**config.mk**
```make
export PLATFORM = asap7
export DESIGN_NAME = rle_decode
export DESIGN_NICKNAME = d
export VERILOG_FILES = /design/src/rtl/rle_pkg.sv /design/src/rtl/rle_byte_packer.sv /design/src/rtl/rle_decode.sv
export SDC_FILE = /design/constraint.sdc
export NUM_CORES = 1
export LEC_CHECK = 0
export BUFFER_PORTS_ARGS = -buffer_cell BUFx3_ASAP7_75t_R
export CAP_MARGIN = 20
export CORE_MARGIN = 1
export CORE_UTILIZATION = 32
export CORNER = WC
export CTS_CLUSTER_DIAMETER = 25
export DETAILED_ROUTE_END_ITERATION = 12
export PLACE_DENSITY_LB_ADDON = 0.1
export REMOVE_ABC_BUFFERS = 1
export SLEW_MARGIN = 20
export SYNTH_ARGS = -nofsm -noshare
export SYNTH_HDL_FRONTEND = slang
export SYNTH_SLANG_ARGS = --single-unit
```
**constraint.sdc**
```tcl
# times in ps, capacitances in fF
create_clock -name clk -period 790 [get_ports clk]
set_input_delay 79 -clock clk [delete_from_list [all_inputs] [get_ports clk]]
set_output_delay 79 -clock clk [all_outputs]
set_load 1 [all_outputs]
```
**src/rtl/rle_pkg.sv**
```systemverilog
// rle_pkg: shared definitions for the RLE compressor / decoder pair.
// Latency: n/a (types, constants and pure functions only).
// Backpressure: n/a.
// Contents: FSM state enum, entry/word geometry, entry field positions and
// field-extraction helpers for one 16-bit {byte, count} entry.
package rle_pkg;

   localparam int ENTRY_W    = 16;
   localparam int WORD_BYTES = 4;

   // Field positions inside one entry: {byte[15:8], count[7:0]}
   localparam int BYTE_MSB  = 15;
   localparam int BYTE_LSB  = 8;
   localparam int COUNT_MSB = 7;
   localparam int COUNT_LSB = 0;

   typedef enum logic [2:0] {
      IDLE   = 3'd0,
      RD_REQ = 3'd1,
      RD_LAT = 3'd2,
      DECODE = 3'd3,
      WRITE  = 3'd4,
      FLUSH  = 3'd5,
      FINISH = 3'd6
   } rle_state_t;

   function automatic logic [7:0] entry_byte(input logic [ENTRY_W-1:0] e);
      return e[BYTE_MSB:BYTE_LSB];
   endfunction

   function automatic logic [7:0] entry_count(input logic [ENTRY_W-1:0] e);
      return e[COUNT_MSB:COUNT_LSB];
   endfunction

endpackage

```
**src/rtl/rle_byte_packer.sv**
```systemverilog
// rle_byte_packer: assembles bytes little-endian into one 32-bit word.
// Latency: a push/fill4 is visible on word/full/empty the cycle after.
// Backpressure: none; pushes while full are dropped, caller must drain via clear.
// Ports: clk, nreset (async active-low); push + data_byte append one byte,
// fill4 loads four copies of data_byte, clear empties the word (priority
// clear > fill4 > push); word (unused upper bytes read as zero), full, empty.
module rle_byte_packer
   import rle_pkg::*;
(
   input  logic        clk,
   input  logic        nreset,
   input  logic        push,
   input  logic [7:0]  data_byte,
   input  logic        fill4,
   input  logic        clear,
   output logic [31:0] word,
   output logic        full,
   output logic        empty
);

   logic [2:0] level;

   always_ff @(posedge clk or negedge nreset) begin
      if (!nreset) begin
         word  <= '0;
         level <= '0;
      end else if (clear) begin
         // Zeroing here keeps unused upper bytes zero for a partial final word
         word  <= '0;
         level <= '0;
      end else if (fill4) begin
         word  <= {WORD_BYTES{data_byte}};
         level <= 3'(WORD_BYTES);
      end else if (push && !full) begin
         word[{level[1:0], 3'b000} +: 8] <= data_byte;
         level <= level + 3'd1;
      end
   end

   assign full  = (level == 3'(WORD_BYTES));
   assign empty = (level == 3'd0);

endmodule

```
**src/rtl/rle_decode.sv**
```systemverilog
// rle_decode: expands a {byte,count} RLE frame from port-A memory back into plaintext.
// Latency: 2 cycles per word fetch, 1 per emitted byte or pad entry, 1 per word write.
// Backpressure: none; runs to completion once started, start ignored until IDLE.
// Ports: clk, nreset (async active-low); start, rle_addr, rle_size,
// message_addr control a run; message_size counts decoded bytes, done flags
// completion; port_A_* is the single-port memory interface (read data one
// cycle after address).
// Config: define RLE_DECODE_FAST_FILL_EN to write whole words of a run of
// length >= 4 in one cycle when the pack buffer is empty.
module rle_decode
   import rle_pkg::*;
(
   input  logic        clk,
   input  logic        nreset,
   input  logic        start,
   input  logic [31:0] rle_addr,
   input  logic [31:0] rle_size,
   input  logic [31:0] message_addr,
   output logic [31:0] message_size,
   output logic        done,
   output logic        port_A_clk,
   output logic [15:0] port_A_addr,
   output logic        port_A_we,
   output logic [31:0] port_A_data_in,
   input  logic [31:0] port_A_data_out
);

   rle_state_t  state;
   logic [15:0] read_addr;
   logic [15:0] write_addr;
   logic [31:0] rle_size_q;
   logic [29:0] words_read;
   logic [31:0] entry_q;
   logic        entry_sel;
   logic [7:0]  cnt_q;
   logic        word_done;

   logic [15:0] cur_entry;
   logic [7:0]  cur_byte;
   logic        fast_go;
   logic        emit;
   logic        push;
   logic [2:0]  step;
   logic        exhaust;
   logic        goes_full;
   logic        last_word;
   logic        pk_clear;
   logic [31:0] pk_word;
   logic        pk_full;
   logic        pk_empty;
   logic        unused_hi;

   assign port_A_clk = clk;
   assign unused_hi  = ^{rle_addr[31:16], message_addr[31:16], pk_full};

   assign cur_entry = entry_sel ? entry_q[31:16] : entry_q[15:0];
   assign cur_byte  = entry_byte(cur_entry);
   assign last_word = ({words_read, 2'b00} >= rle_size_q);

   always_comb begin
      fast_go = 1'b0;
`ifdef RLE_DECODE_FAST_FILL_EN
      fast_go = (state == DECODE) && pk_empty && (cnt_q >= 8'd4);
`else
      fast_go = 1'b0;
`endif
      emit    = (state == DECODE) && (cnt_q != 8'd0);
      push    = emit && !fast_go;
      step    = fast_go ? 3'd4 : 3'd1;
      // A zero count (pad, or already drained) and the final emission both
      // end the current entry in this cycle, so no extra cycle is spent.
      exhaust = (cnt_q == 8'd0) || (cnt_q == {5'd0, step});
      // Buffer fill level always equals message_size mod 4: bytes only enter
      // the buffer as they are counted and every full word is written out.
      goes_full = fast_go || (push && (message_size[1:0] == 2'd3));
      pk_clear  = ((state == IDLE) && start) || (state == WRITE) || (state == FLUSH);
   end

   always_comb begin
      port_A_we      = (state == WRITE) || ((state == FLUSH) && !pk_empty);
      port_A_addr    = port_A_we ? write_addr : read_addr;
      port_A_data_in = port_A_we ? pk_word : 32'd0;
   end

   rle_byte_packer u_packer (
      .clk       (clk),
      .nreset    (nreset),
      .push      (push),
      .data_byte (cur_byte),
      .fill4     (fast_go),
      .clear     (pk_clear),
      .word      (pk_word),
      .full      (pk_full),
      .empty     (pk_empty)
   );

   always_ff @(posedge clk or negedge nreset) begin
      if (!nreset) begin
         state        <= IDLE;
         read_addr    <= '0;
         write_addr   <= '0;
         rle_size_q   <= '0;
         words_read   <= '0;
         entry_q      <= '0;
         entry_sel    <= 1'b0;
         cnt_q        <= '0;
         word_done    <= 1'b0;
         message_size <= '0;
         done         <= 1'b0;
      end else begin
         case (state)
            IDLE: begin
               if (start) begin
                  read_addr    <= rle_addr[15:0];
                  write_addr   <= message_addr[15:0];
                  rle_size_q   <= rle_size;
                  words_read   <= '0;
                  entry_sel    <= 1'b0;
                  cnt_q        <= '0;
                  word_done    <= 1'b0;
                  message_size <= '0;
                  done         <= 1'b0;
                  state        <= (rle_size == 32'd0) ? FINISH : RD_REQ;
               end
            end

            RD_REQ: begin
               read_addr  <= read_addr + 16'(WORD_BYTES);
               words_read <= words_read + 30'd1;
               state      <= RD_LAT;
            end

            RD_LAT: begin
               entry_q   <= port_A_data_out;
               entry_sel <= 1'b0;
               cnt_q     <= entry_count(port_A_data_out[15:0]);
               word_done <= 1'b0;
               state     <= DECODE;
            end

            DECODE: begin
               if (emit) begin
                  cnt_q        <= cnt_q - {5'd0, step};
                  message_size <= message_size + {29'd0, step};
               end
               if (exhaust) begin
                  if (!entry_sel) begin
                     entry_sel <= 1'b1;
                     cnt_q     <= entry_count(entry_q[31:16]);
                  end else begin
                     word_done <= 1'b1;
                  end
               end
               // A full buffer is drained first; WRITE resumes the word afterwards
               if (goes_full)
                  state <= WRITE;
               else if (exhaust && entry_sel)
                  state <= last_word ? FLUSH : RD_REQ;
               else
                  state <= DECODE;
            end

            WRITE: begin
               write_addr <= write_addr + 16'(WORD_BYTES);
               if (word_done)
                  state <= last_word ? FLUSH : RD_REQ;
               else
                  state <= DECODE;
            end

            FLUSH: begin
               if (!pk_empty)
                  write_addr <= write_addr + 16'(WORD_BYTES);
               state <= FINISH;
            end

            FINISH: begin
               done  <= 1'b1;
               state <= IDLE;
            end

            default: state <= IDLE;
         endcase
      end
   end

endmodule

```
* Yosys cells after proc, flatten, opt, wreduce, memory -nomap -nowiden
Index checks and enable logic that the tools add are counted.
Storage, ports and cells: flip-flop bits (word level) 207, logic and storage cells 105
Cells by class: add/subtract/negate cells 7, order comparisons 1, equal/unequal tests 14, shift operators 2, muxes and demuxes 37, reduce and logical (&&, ||, !) cells 31
Operators by type and width (number):
- $mux W32 | 5
- $mux W16 | 5
- $pmux W32 S2 | 1
- $pmux W30 S2 | 1
- $pmux W16 S3 | 1
- $add A16 B3 Y16 const B | 2
- $add A32 B1 Y32 const B | 1
- $bwmux W32 | 1
- $ge A32 B32 Y1 | 1
- $logic_not A32 Y1 | 1
- $mux W8 | 4
- $pmux W16 S2 | 1
- $shift A8 B7 Y32 const A | 1
- $shiftx A8 B7 Y32 | 1
- $add A30 B1 Y30 const B | 1
- $mux W30 | 1
- $mux W3 | 8
- $pmux W8 S3 | 1
- $pmux W3 S6 | 1
- $eq A3 B3 Y1 const B | 4
- $reduce_and A3 Y1 | 3
- $eq A8 B1 Y1 const B | 1
- $logic_not A8 Y1 | 1
- $ne A2 B2 Y1 const B | 4
- 19 further kinds | 41

* Depth between registers and ports, before layout
Gate-level depths: netlist (run 1).
word-level depth 6, depth in mapped cells 9, depth with buffers taken out 8

* Hierarchy
Synthesis (run 1) repeated with hierarchy kept, for this count alone.
Second synthesis, totals: cell total of the unflattened synthesis 1225, area total of the unflattened synthesis 168.734 µm²
Modules (own cells, without submodules):
- rle_decode | times used 1, cells each 1057, area each 143.336 µm², seq. area each 62.169 µm²
- rle_byte_packer | times used 1, cells each 168, area each 25.398 µm², seq. area each 13.268 µm²

==> impl_summary.txt, run 1 <==
----------------------------------------------------
[Final layout]
  Top library cells by usage in the layout, fill and taps aside ... DFFASRHQNx1_ASAP7_75t_R (199), TIEHIx1_ASAP7_75t_R (199), BUFx3_ASAP7_75t_R (181)
  Nets@finish ... ~1.7k
  Proportion of layout cells with a drive suffix above 1 ... 0.291
  N_diodes ... 0
  Layout overhead on the synthesized area ... 23.4%
  Final std cell area, no fill ... 202 um2

[Worst setup path]
  Launching point of the worst reg2reg path ... message_size[11]$_DFFE_PN0P_
  Worst-path fanout max ... 21
  Crit-path most repeated cell ... BUFx2_ASAP7_75t_R
  Standard cell with the maximum stage delay on the critical path ... DFFASRHQNx1_ASAP7_75t_R
  Type of element launching the critical path ... flip-flop
  Critical path data required time ... 711 ps
  Critical path's largest stage delay ... about 110 ps
  CP Capture Type ... output port
  Class of the most critical setup path ... reg -> out
  Beginning of the critical path ... state[1]$_DFFE_PN0P_
  Largest delay share family, worst path ... buffers and inverters
  Buffers & Inverters on Critical Path ... 4
  Cells along the critical path ... BUFx2, NAND2x1, AO21x2, INVx1, BUFx2, AND2x2, AOI21x1, BUFx3
  Data arrival time of the critical path ... about 600 ps

[Yosys]
  Fraction of registers with async set or reset after synthesis ... 1.00
  Post-Syn Instances ... about 1.2k
  Share of the yosys chip area belonging to registers ... 0.460
  Number of register bits inferred by synthesis ... 199
  Dominant cell type by area after synthesis ... DFFASRHQNx1_ASAP7_75t_R
  Top cells by area, synth ... DFFASRHQNx1_ASAP7_75t_R (46%), AO21x1_ASAP7_75t_R (7.6%), NOR2x1_ASAP7_75t_R (5.9%)
  Yosys warnings ... 1
  Main synth FF type ... DFFASRHQNx1_ASAP7_75t_R
  Area of the mapped netlist ... 164 um2
  Mean instance size in the synthesized netlist ... 0.140 um2
  Area share of the leading cell type in the synthesized netlist ... 0.460
  Number of distinct library cell variants in the gate-level netlist after synthesis ... 38

[Power and ir drop]
  Pwr per Cell Area ... about 5500 mW/mm2
  Leakage ... 2.14 uW
  Switching pwr ... roughly 400 uW
  Net switching share of the total power ... 0.371
  Largest voltage drop on the vdd net ... 1800 uV
  Combinational cell fraction of total power ... 0.415
  Sequential fraction of design power ... 0.367
  Share of power burned in the clock network ... 0.218
  Sum of internal, switching and leakage power ... approximately 1100 uW
  Cell internal power dissipation ... around 690 uW

[STA]
  Worst hold slack ... between 6 and 7 ps
  Shortest clock period the worst path allows after layout ... 687 ps
  Worst clock skew ... just over 10 ps
  RSZ-0062 raised after global routing ... no
  Fin crit share ... 0.870
  Finish-stage setup viols ... 0
  Worst slew slack as a fraction of its limit ... 0.0641
  Transition at the pin with the smallest max-transition slack ... roughly 300 ps
  Hold violation count in the final report ... 0
  Timing-limited maximum frequency ... roughly 1.5 GHz
  Final-report max-slew violation count ... 0

[Clock tree]
  Post-CTS Hold Buffers ... 65
  Max clock buf depth ... 2
  Clock root buffer ... BUFx8_ASAP7_75t_R
  Clock latency of the later-clocked register in the worst-skew pair ... 121 ps
  CTS HTree Levels ... 4
  Number of buffers created by CTS ... 17
  CTS tree ... built
  Number of setup buffers added after CTS ... 0
  Quantity of gates resized following cts ... 0
  Clock transition at the registers of the reported paths ... 22 ps

[Hold path]
  Worst hold path type ... in -> reg
  Source of the worst hold timing path ... rle_size[9]

[Route]
  Wire per inst ... about 2.3 um
  Mean number of vias per cell ... a little over 7
  Final routed wirelength across all metal layers ... 4030 um
  Number of DRC violations after detailed routing ... 0
  Routed vias ... ~12k
  First-iteration detailed-routing DRC count ... 317
  Antenna Violating Nets Remaining ... 0
  Drt first pass iters ... 4

[Floorplanning]
  Starting utilization of the core area ... 0.324
  Vertical extent of the die ... approximately 25 um
  Number of rows in the core area ... 83
  I/O Pins ... roughly 210
  Horiz. Die Dim ... approximately 25 um
  Die area ... 607 um2
  Core box area ... approximately 510 um2

[Global routing]
  Vias in the first global route ... between 10k and 15k
  Global-route usage over all layers ... 0.0813
  Largest net degree at the start of global routing ... 80
  GR Overflow Total ... 0
  Global-route wire length before repair ... 6240 um

[Placement]
  Routability congestion estimate from global placement ... 0.540
  Count of input and output buffers ... approximately 180
  Placed Area ... 190 um2
  HPWL reported at the end of detailed placement ... approximately 2900 um

[Status]
  Result of the run ... finished, final reports clean

[Flow run]
  MaxCap Viol Count ... 0

----------------------------------------------------
==> final timing paths <==
path	end	slack [ps]	depth (start not counted)
min	rle_size_q[9]$_DFFE_PN0P_	7	3
max reg2reg	message_size[31]$_DFFE_PN0P_	115	8
max	port_A_addr[13]	103	8
max in group asynchronous	u_packer.word[30]$_DFFE_PN0P_	558	4
min reg2reg	word_done$_DFFE_PN0P_	90	1
min in group asynchronous	message_size[26]$_DFFE_PN0P_	11	3
==> cells by family (layout without fill, tap and decap cells) <==
kind of cell / count (synthesis) / after routing / synth area share
and+or+nand+nor: 404 / 404 / 0.221
AOI/OAI and AO/OA: 329 / 329 / 0.213
DFF: 199 / 199 / 0.460
buffers and inverters: 197 / 425 / 0.0654
xor gates and xnor gates: 35 / 35 / 0.0343
adders and majority gates: 8 / 8 / 0.00640
other: 1 / 199 / 0.000267
==> state kept, by name, indices dropped and copies added, names as in the netlist, 3 cells and up <==
register        cells
words_read         30
rle_size_q         32
cnt_q               8
entry_q            24
message_size       32
u_packer.level      3
state               3
write_addr         16
read_addr          16
u_packer.word      32
==> cells in the mapped netlist (2+ instances only) <==
cell                       n
AOI22x1_ASAP7_75t_R        4
AO22x1_ASAP7_75t_R        14
AOI211x1_ASAP7_75t_R       2
XNOR2x2_ASAP7_75t_R       32
OA211x2_ASAP7_75t_R       23
AND3x1_ASAP7_75t_R        66
INVx1_ASAP7_75t_R        131
OAI21x1_ASAP7_75t_R       51
BUFx2_ASAP7_75t_R         62
DFFASRHQNx1_ASAP7_75t_R  199
OAI22x1_ASAP7_75t_R        3
NOR2x1_ASAP7_75t_R       110
OA21x2_ASAP7_75t_R        45
AOI21x1_ASAP7_75t_R        8
AOI221x1_ASAP7_75t_R       3
XOR2x2_ASAP7_75t_R         2
BUFx6f_ASAP7_75t_R         2
AO221x1_ASAP7_75t_R       13
OR2x4_ASAP7_75t_R          2
AO222x2_ASAP7_75t_R        2
OR3x1_ASAP7_75t_R         99
BUFx3_ASAP7_75t_R          2
AND2x2_ASAP7_75t_R        38
OR5x1_ASAP7_75t_R         13
MAJx2_ASAP7_75t_R          8
AO32x1_ASAP7_75t_R        16
OR2x2_ASAP7_75t_R         15
OR4x1_ASAP7_75t_R         20
NAND2x1_ASAP7_75t_R       33
AO21x1_ASAP7_75t_R       143
AND4x1_ASAP7_75t_R         5
==> per-layer routing <==
layer  part of all wire  global-route usage  routed length, um
M2                 0.42               0.190               1710
M3                 0.48               0.158               1950
M4                0.058              0.0252                234
M5                0.033              0.0263                133
M6                    0                   0                  0
M7                    0                   0                  0
==> through the flow <==
step / setup WS (ps) / cells / setup TNS (ps) / util
global route: 64.6 / 1765 / 0 / 0.400
floorplan: -275 / 1305 / -3812 / -
global placement: 124 / 1668 / 0 / 0.375
finish: 103 / 1765 / 0 / 0.400
detailed placement: 120 / 1668 / 0 / 0.375
CTS: 87.0 / 1765 / 0 / 0.400
==> power groups by stage <==
stage                     Sequential (uW)  Combinational [uW]  Clock, uW
after CTS                             406                 463        246
after floorplan                       396                 369          0
after global routing                  413                 486        254
after global placement                409                 455       1.97
final                                 405                 459        241
after detailed placement              409                 457       1.97
==> layout make-up <==
cell class,count,area [um2]
clock buffers,20,5.90
clock inverters,13,2.01
fillers,2607,303
inverters,131,5.73
multi-input cells,776,77.8
flip-flops and latches,199,75.4
well taps,166,4.84
tie cells,199,8.70
repair buffers,261,22.0
==> worst min-delay path, cell delays in order <==
cell                delay (ps)
BUFx3_ASAP7_75t_R           22
AND3x1_ASAP7_75t_R          22
AO21x1_ASAP7_75t_R          26
Power figures use the tool's default switching activity.
==> run 2: changes to the inputs <==
- clock period: 790 -> 755 ps (I/O delays scaled with it)
==> impl_summary.txt, run 2 (synthesis gave the netlist of run 1 again) <==
----------------------------------------------------
[Floorplanning]
  Horiz. Die Dim ... 24.6 um (unchanged)
  Die area ... 607 um2 (unchanged)
  I/O Pins ... 214 (unchanged)
  Starting utilization of the core area ... 0.324 (unchanged)
  Vertical extent of the die ... 24.6 um (unchanged)
  Number of rows in the core area ... 83 (unchanged)
  Core box area ... 506 um2 (unchanged)

[Placement]
  Pre-CTS setup slack ... 93.0 ps (-27.0 ps)
  Routability congestion estimate from global placement ... 0.537 (-0.54%)
  HPWL reported at the end of detailed placement ... 2860 um (about the same)
  Count of input and output buffers ... 181 (unchanged)
  Placed Area ... 190 um2 (+0.12%)

[Route]
  Total M3 wirelength after detailed routing ... 1980 um (+1.5%)
  Routed length on M4 ... 201 um (-14%)
  Wire per inst ... 2.25 um (-1.3%)
  Final routed wirelength across all metal layers ... 4080 um (+1.2%)
  Routed vias ... 12.6k (+1.6%)
  Mean number of vias per cell ... 6.97 (-0.94%)
  Drt first pass iters ... 4 (unchanged)
  First-iteration detailed-routing DRC count ... 292 (-7.9%)
  M2 Routed Length ... 1760 um (+2.6%)
  Antenna Violating Nets Remaining ... 0 (unchanged)
  Number of DRC violations after detailed routing ... 0 (unchanged)

[Clock tree]
  CTS tree ... built
  Clock transition at the registers of the reported paths ... 22 ps (about the same)
  Max clock buf depth ... 2 (unchanged)
  Number of setup buffers added after CTS ... 0 (unchanged)
  Number of buffers created by CTS ... 17 (unchanged)
  Clock root buffer ... BUFx8_ASAP7_75t_R
  Quantity of gates resized following cts ... 0 (unchanged)
  CTS HTree Levels ... 4 (unchanged)
  Clock latency of the later-clocked register in the worst-skew pair ... 122 ps (about the same)
  Post-CTS Hold Buffers ... 94 (+45%)

[Flow run]
  MaxCap Viol Count ... 0 (unchanged)

[Power and ir drop]
  Pwr per Cell Area ... 5640 mW/mm2 (+3.5%)
  Combinational cell fraction of total power ... 0.421 (+0.006)
  Net switching share of the total power ... 0.374 (+0.00288)
  Leakage ... 2.19 uW (+2.1%)
  Sequential fraction of design power ... 0.366 (about the same)
  Switching pwr ... 434 uW (+6.0%)
  Share of power burned in the clock network ... 0.213 (-0.005)
  Cell internal power dissipation ... 724 uW (+4.7%)
  Largest voltage drop on the vdd net ... 1760 uV (-1.8%)

[STA]
  Transition at the pin with the smallest max-transition slack ... 220 ps (-79.3 ps)
  Worst slew slack as a fraction of its limit ... 0.312 (+0.248)
  Final-report max-slew violation count ... 0 (unchanged)
  RSZ-0062 raised after global routing ... no
  Worst hold slack ... 9.80 ps (+3.16 ps)
  Worst clock skew ... 11.0 ps (+0.810 ps)
  Final setup margin ... 60.1 ps (-42.5 ps)
  Timing-limited maximum frequency ... approximately 1.4 GHz
  Fin crit share ... 0.920
  Setup TNS Final ... 0 ps (unchanged)
  Hold violation count in the final report ... 0 (unchanged)
  Shortest clock period the worst path allows after layout ... ~690 ps
  Finish-stage setup viols ... 0 (unchanged)

[Global routing]
  Global-route usage over all layers ... 0.0824 (+0.00111)
  Global-route wire length before repair ... 6310 um (+1.2%)
  Largest net degree at the start of global routing ... 80 (unchanged)
  GR Overflow Total ... 0 (unchanged)
  Vias in the first global route ... 11.6k (+0.34%)

[Worst setup path]
  Worst-path fanout max ... 13 (-38%)
  Type of element launching the critical path ... flip-flop
  CP Capture Type ... output port
  Beginning of the critical path ... state[0]$_DFFE_PN0P_
  Data arrival time of the critical path ... 619 ps (+11 ps)
  Class of the most critical setup path ... reg -> out
  Critical path data required time ... 680 ps (-31 ps)
  Launching point of the worst reg2reg path ... words_read[4]$_DFFE_PN0P_

[Final layout]
  N_diodes ... 0 (unchanged)
  Nets@finish ... 1762 (+2.6%)
  Filler cell count in the final layout ... 2587 (-0.77%)
  Top library cells by usage in the layout, fill and taps aside ... DFFASRHQNx1_ASAP7_75t_R (199), TIEHIx1_ASAP7_75t_R (199), BUFx3_ASAP7_75t_R (181)
  Final std cell area, no fill ... 206 um2 (+1.6%)
  Layout overhead on the synthesized area ... 25.4%
  Biggest registers after layout ... message_size: 32 flops, rle_size_q: 32 flops, u_packer.word: 32 flops
  Proportion of layout cells with a drive suffix above 1 ... 0.311 (+0.0194)

[Status]
  Result of the run ... finished, final reports clean

[Hold path]
  Worst hold path type ... in -> reg
  Source of the worst hold timing path ... rle_addr[4]

----------------------------------------------------
## run 2: changes by cell type in the layout (fill, tap and decap cells not counted), sizes merged
cell,change
BUF,+45
## run 2: layout make-up
type / count / area [um2] / area share
clock buffer: 20 / 5.74 / 0.0279
clock inverter: 13 / 2.00 / 0.00971
inverter: 131 / 5.73 / 0.0279
multi-input combinational: 776 / 77.8 / 0.378
sequential: 199 / 75.4 / 0.367
tap: 166 / 4.84 / 0.0235
tie: 199 / 8.70 / 0.0423
timing repair buffer: 306 / 25.4 / 0.124
## run 2: worst max-delay path, stage by stage, from the launching register on
cell                     delay (ps)
DFFASRHQNx1_ASAP7_75t_R         146
INVx1_ASAP7_75t_R                66
AO21x2_ASAP7_75t_R               57
INVx1_ASAP7_75t_R                64
BUFx2_ASAP7_75t_R                82
NAND2x1_ASAP7_75t_R              23
OA21x2_ASAP7_75t_R               31
BUFx3_ASAP7_75t_R                29
## run 2: final timing paths
path / to / slack (ps) / depth (start not counted)
worst max-delay path: port_A_addr[9] / 60 / 7
max in group asynchronous: u_packer.word[4]$_DFFE_PN0P_ / 543 / 4
worst min-delay path: read_addr[4]$_DFFE_PN0P_ / 10 / 3
worst max register to register: words_read[26]$_DFFE_PN0P_ / 86 / 8
worst min register to register: word_done$_DFFE_PN0P_ / 91 / 1
min in group asynchronous: message_size[13]$_DFFE_PN0P_ / 22 / 3
## run 2: power groups by stage
stage	Sequential, uW	Combinational [uW]	Clock [uW]
2_1_floorplan	414	386	0
3_3_place_gp	429	479	2.06
3_5_place_dp	429	481	2.06
4_1_cts	426	489	253
5_1_grt	433	518	261
6_report	425	489	248
## run 2: per-layer routing
layer	vias up	part of all wire	track usage
M4	133	0.049	0.0212
M7	-	0	0
M2	7214	0.43	0.196
M3	507	0.49	0.158
M1	4763	-	-
M6	0	0	0
M5	0	0.034	0.0302
## run 2: per-stage QoR
step,instances,utilization,power (uW)
2_1_floorplan,1305,-,800
3_3_place_gp,1671,0.376,910
3_5_place_dp,1671,0.376,912
4_1_cts,1797,0.404,1170
5_1_grt,1810,0.407,1210
6_report,1810,0.407,1160
==> run 3: changes to the inputs <==
- BUFFER_PORTS_ARGS: -buffer_cell BUFx3_ASAP7_75t_R -> -buffer_cell BUFx2_ASAP7_75t_R
==> impl_summary.txt, run 3 (synthesis gave the netlist of run 1 again) <==
----------------------------------------------------
[Global routing]
  Global-route wire length before repair ... 6310 um (-0.14%)
  M2 Use GR ... 0.194 (-0.00264)
  GR Overflow Total ... 0 (unchanged)
  Global routing's busiest layer ... M2
  Fraction of M4 tracks used by global routing ... 0.0212 (-0.0000634)
  Global-route usage over all layers ... 0.0821 (-0.000287)
  Largest net degree at the start of global routing ... 72 (-10%)
  Vias in the first global route ... 11.7k (+0.55%)
  GR Util M3 ... 0.160 (+0.00200)

[STA]
  Fin crit share ... 0.931 (+0.0105)
  Timing-limited maximum frequency ... 1.42 GHz (-1.1%)
  Worst clock skew ... 11.0 ps (+0.00620 ps)
  Transition at the pin with the smallest max-transition slack ... 231 ps (+10.3 ps)
  Finish-stage setup viols ... 0 (unchanged)
  RSZ-0062 raised after global routing ... no
  Final setup margin ... 52.1 ps (-7.94 ps)
  Hold violation count in the final report ... 0 (unchanged)
  Final-report max-slew violation count ... 0 (unchanged)
  Worst slew slack as a fraction of its limit ... 0.280 (-0.0323)
  Shortest clock period the worst path allows after layout ... 703 ps (+7.94 ps)
  Setup TNS Final ... 0 ps (unchanged)

[Worst setup path]
  Class of the most critical setup path ... reg -> out
  Data arrival time of the critical path ... 627 ps (+8 ps)
  Standard cell with the maximum stage delay on the critical path ... DFFASRHQNx1_ASAP7_75t_R
  R2R depth ... 8 (unchanged)
  Worst-path fanout max ... 13 (unchanged)
  CP Capture Type ... output port
  Critical path data required time ... 680 ps (about the same)
  Critical path's largest stage delay ... 146 ps (about the same)
  Cells along the critical path ... INVx1, AO21x2, INVx1, BUFx2, NAND2x1, OA21x2, BUFx2
  Type of element launching the critical path ... flip-flop

[Final layout]
  Layout overhead on the synthesized area ... 22.1%
  Final std cell area, no fill ... 200 um2 (-2.6%)
  Top library cells by usage in the layout, fill and taps aside ... BUFx2_ASAP7_75t_R (263), DFFASRHQNx1_ASAP7_75t_R (199), TIEHIx1_ASAP7_75t_R (199)
  N_diodes ... 0 (unchanged)
  Filler cell count in the final layout ... 2659 (+2.8%)
  Biggest registers after layout ... message_size: 32 flops, rle_size_q: 32 flops, u_packer.word: 32 flops
  Final Instance Count excl. Fillers ... 1774 (-2.0%)
  Proportion of layout cells with a drive suffix above 1 ... 0.295 (-0.0154)
  Commonest non-fill, non-tap cell in the layout ... BUFx2_ASAP7_75t_R
  Nets@finish ... 1726 (-2.0%)

[Route]
  Routed length on M4 ... 238 um (+18%)
  Wire per inst ... 2.30 um (+2.0%)
  Antenna Violating Nets Remaining ... 0 (unchanged)
  Number of DRC violations after detailed routing ... 0 (unchanged)
  M2 Routed Length ... 1730 um (-1.6%)
  First-iteration detailed-routing DRC count ... 308 (+5.5%)
  Final routed wirelength across all metal layers ... 4080 um (about the same)
  Routed vias ... 12.5k (-0.86%)
  Drt first pass iters ... 4 (unchanged)
  Mean number of vias per cell ... 7.05 (+1.2%)
  Total M3 wirelength after detailed routing ... 1960 um (-0.71%)

[Power and ir drop]
  Combinational cell fraction of total power ... 0.417 (-0.004)
  Switching pwr ... 426 uW (-1.9%)
  Net switching share of the total power ... 0.373 (-0.000617)
  Sum of internal, switching and leakage power ... 1140 uW (-1.7%)
  Sequential fraction of design power ... 0.372 (+0.006)
  Largest voltage drop on the vdd net ... 1670 uV (-5.1%)
  Cell internal power dissipation ... 713 uW (-1.6%)
  Pwr per Cell Area ... 5700 mW/mm2 (+0.93%)
  Leakage ... 2.03 uW (-7.1%)
  Share of power burned in the clock network ... 0.211 (-0.002)

[Placement]
  Pre-CTS setup slack ... 96.4 ps (+3.41 ps)
  HPWL reported at the end of detailed placement ... 2910 um (+1.7%)
  Placed Area ... 188 um2 (-1.3%)
  Count of input and output buffers ... 181 (unchanged)
  Number of instances in the placed design ... 1674 (+0.18%)
  Routability congestion estimate from global placement ... 0.540 (+0.52%)

[Status]
  Result of the run ... finished, final reports clean

[Floorplanning]
  Starting utilization of the core area ... 0.324 (unchanged)
  Die area ... 607 um2 (unchanged)
  Number of rows in the core area ... 83 (unchanged)
  Horiz. Die Dim ... 24.6 um (unchanged)
  Core box area ... 506 um2 (unchanged)
  I/O Pins ... 214 (unchanged)
  Vertical extent of the die ... 24.6 um (unchanged)

[Clock tree]
  Number of buffers created by CTS ... 17 (unchanged)
  Clock root buffer ... BUFx8_ASAP7_75t_R
  Max clock buf depth ... 2 (unchanged)
  Quantity of gates resized following cts ... 0 (unchanged)
  Clock latency of the later-clocked register in the worst-skew pair ... 121 ps (about the same)
  Clock transition at the registers of the reported paths ... 21 ps (about the same)
  CTS HTree Levels ... 4 (unchanged)
  CTS tree ... built

[Hold path]
  Cell count of the worst hold path ... 3 (unchanged)
  Worst hold path type ... in -> reg

[Flow run]
  MaxCap Viol Count ... 0 (unchanged)

----------------------------------------------------
[run 3: cell count changes in the layout (fill, tap and decap cells not counted), moves of 2 or more]
cell,previous run,this run
BUFx2_ASAP7_75t_R,118,263
BUFx6f_ASAP7_75t_R,2,4
INVx3_ASAP7_75t_R,1,4
INVx4_ASAP7_75t_R,2,4
BUFx3_ASAP7_75t_R,181,1
INVx5_ASAP7_75t_R,4,1
INVx6_ASAP7_75t_R,3,0
[run 3: power groups by stage]
stage / Combinational (uW) / Clock [uW] / Sequential [uW]
floorplan: 386 / 0 / 414
global placement: 470 / 1.58 / 430
detailed placement: 473 / 1.58 / 429
CTS: 478 / 247 / 426
global route: 504 / 256 / 433
finish: 475 / 241 / 425
[run 3: worst max-delay path: cells and delay by family, from the launching register on]
family	cells	cell delay, ps
simple gates	1	22
compound gates	2	89
flops	1	146
buf+inv	4	246
[run 3: final cells by class]
class	instances	area, um2	area share
Clock buffer	21	5.83	0.0291
Clock inverter	12	1.71	0.00852
Inverter	131	5.73	0.0286
Multi-Input combinational cell	776	77.8	0.388
Sequential cell	199	75.4	0.377
Tap cell	166	4.84	0.0242
Tie cell	199	8.70	0.0435
Timing Repair Buffer	270	20.2	0.101
[run 3: worst paths after layout]
path / from / to / slack (ps)
max reg2reg: words_read[4]$_DFFE_PN0P_ / words_read[26]$_DFFE_PN0P_ / 90
min in group asynchronous: nreset / write_addr[0]$_DFFE_PN0P_ / 12
max: state[0]$_DFFE_PN0P_ / port_A_addr[5] / 52
min reg2reg: word_done$_DFFE_PN0P_ / word_done$_DFFE_PN0P_ / 93
min: rle_size[16] / rle_size_q[16]$_DFFE_PN0P_ / 9
max in group asynchronous: nreset / rle_size_q[13]$_DFFE_PN0P_ / 563
[run 3: repair_timing]
action | in CTS | in global routing
setup endpoints to repair | 0 | 0
hold endpoints to repair | 122 | 1
hold buffers | 65 | 1
setup buffers | 0 | 0
[run 3: metal layers]
metal	up-vias	part of all wire
M4	123	0.058
M1	4691	-
M7	-	0
M2	7171	0.42
M6	0	0
M3	524	0.48
M5	0	0.035
[run 3: per-stage QoR]
stage	hold slack, ps	utilization
final	8.76	0.396
after detailed placement	92.7	0.371
after global placement	92.6	0.371
after global routing	0.421	0.396
after floorplan	47.3	-
after CTS	0.0526	0.395
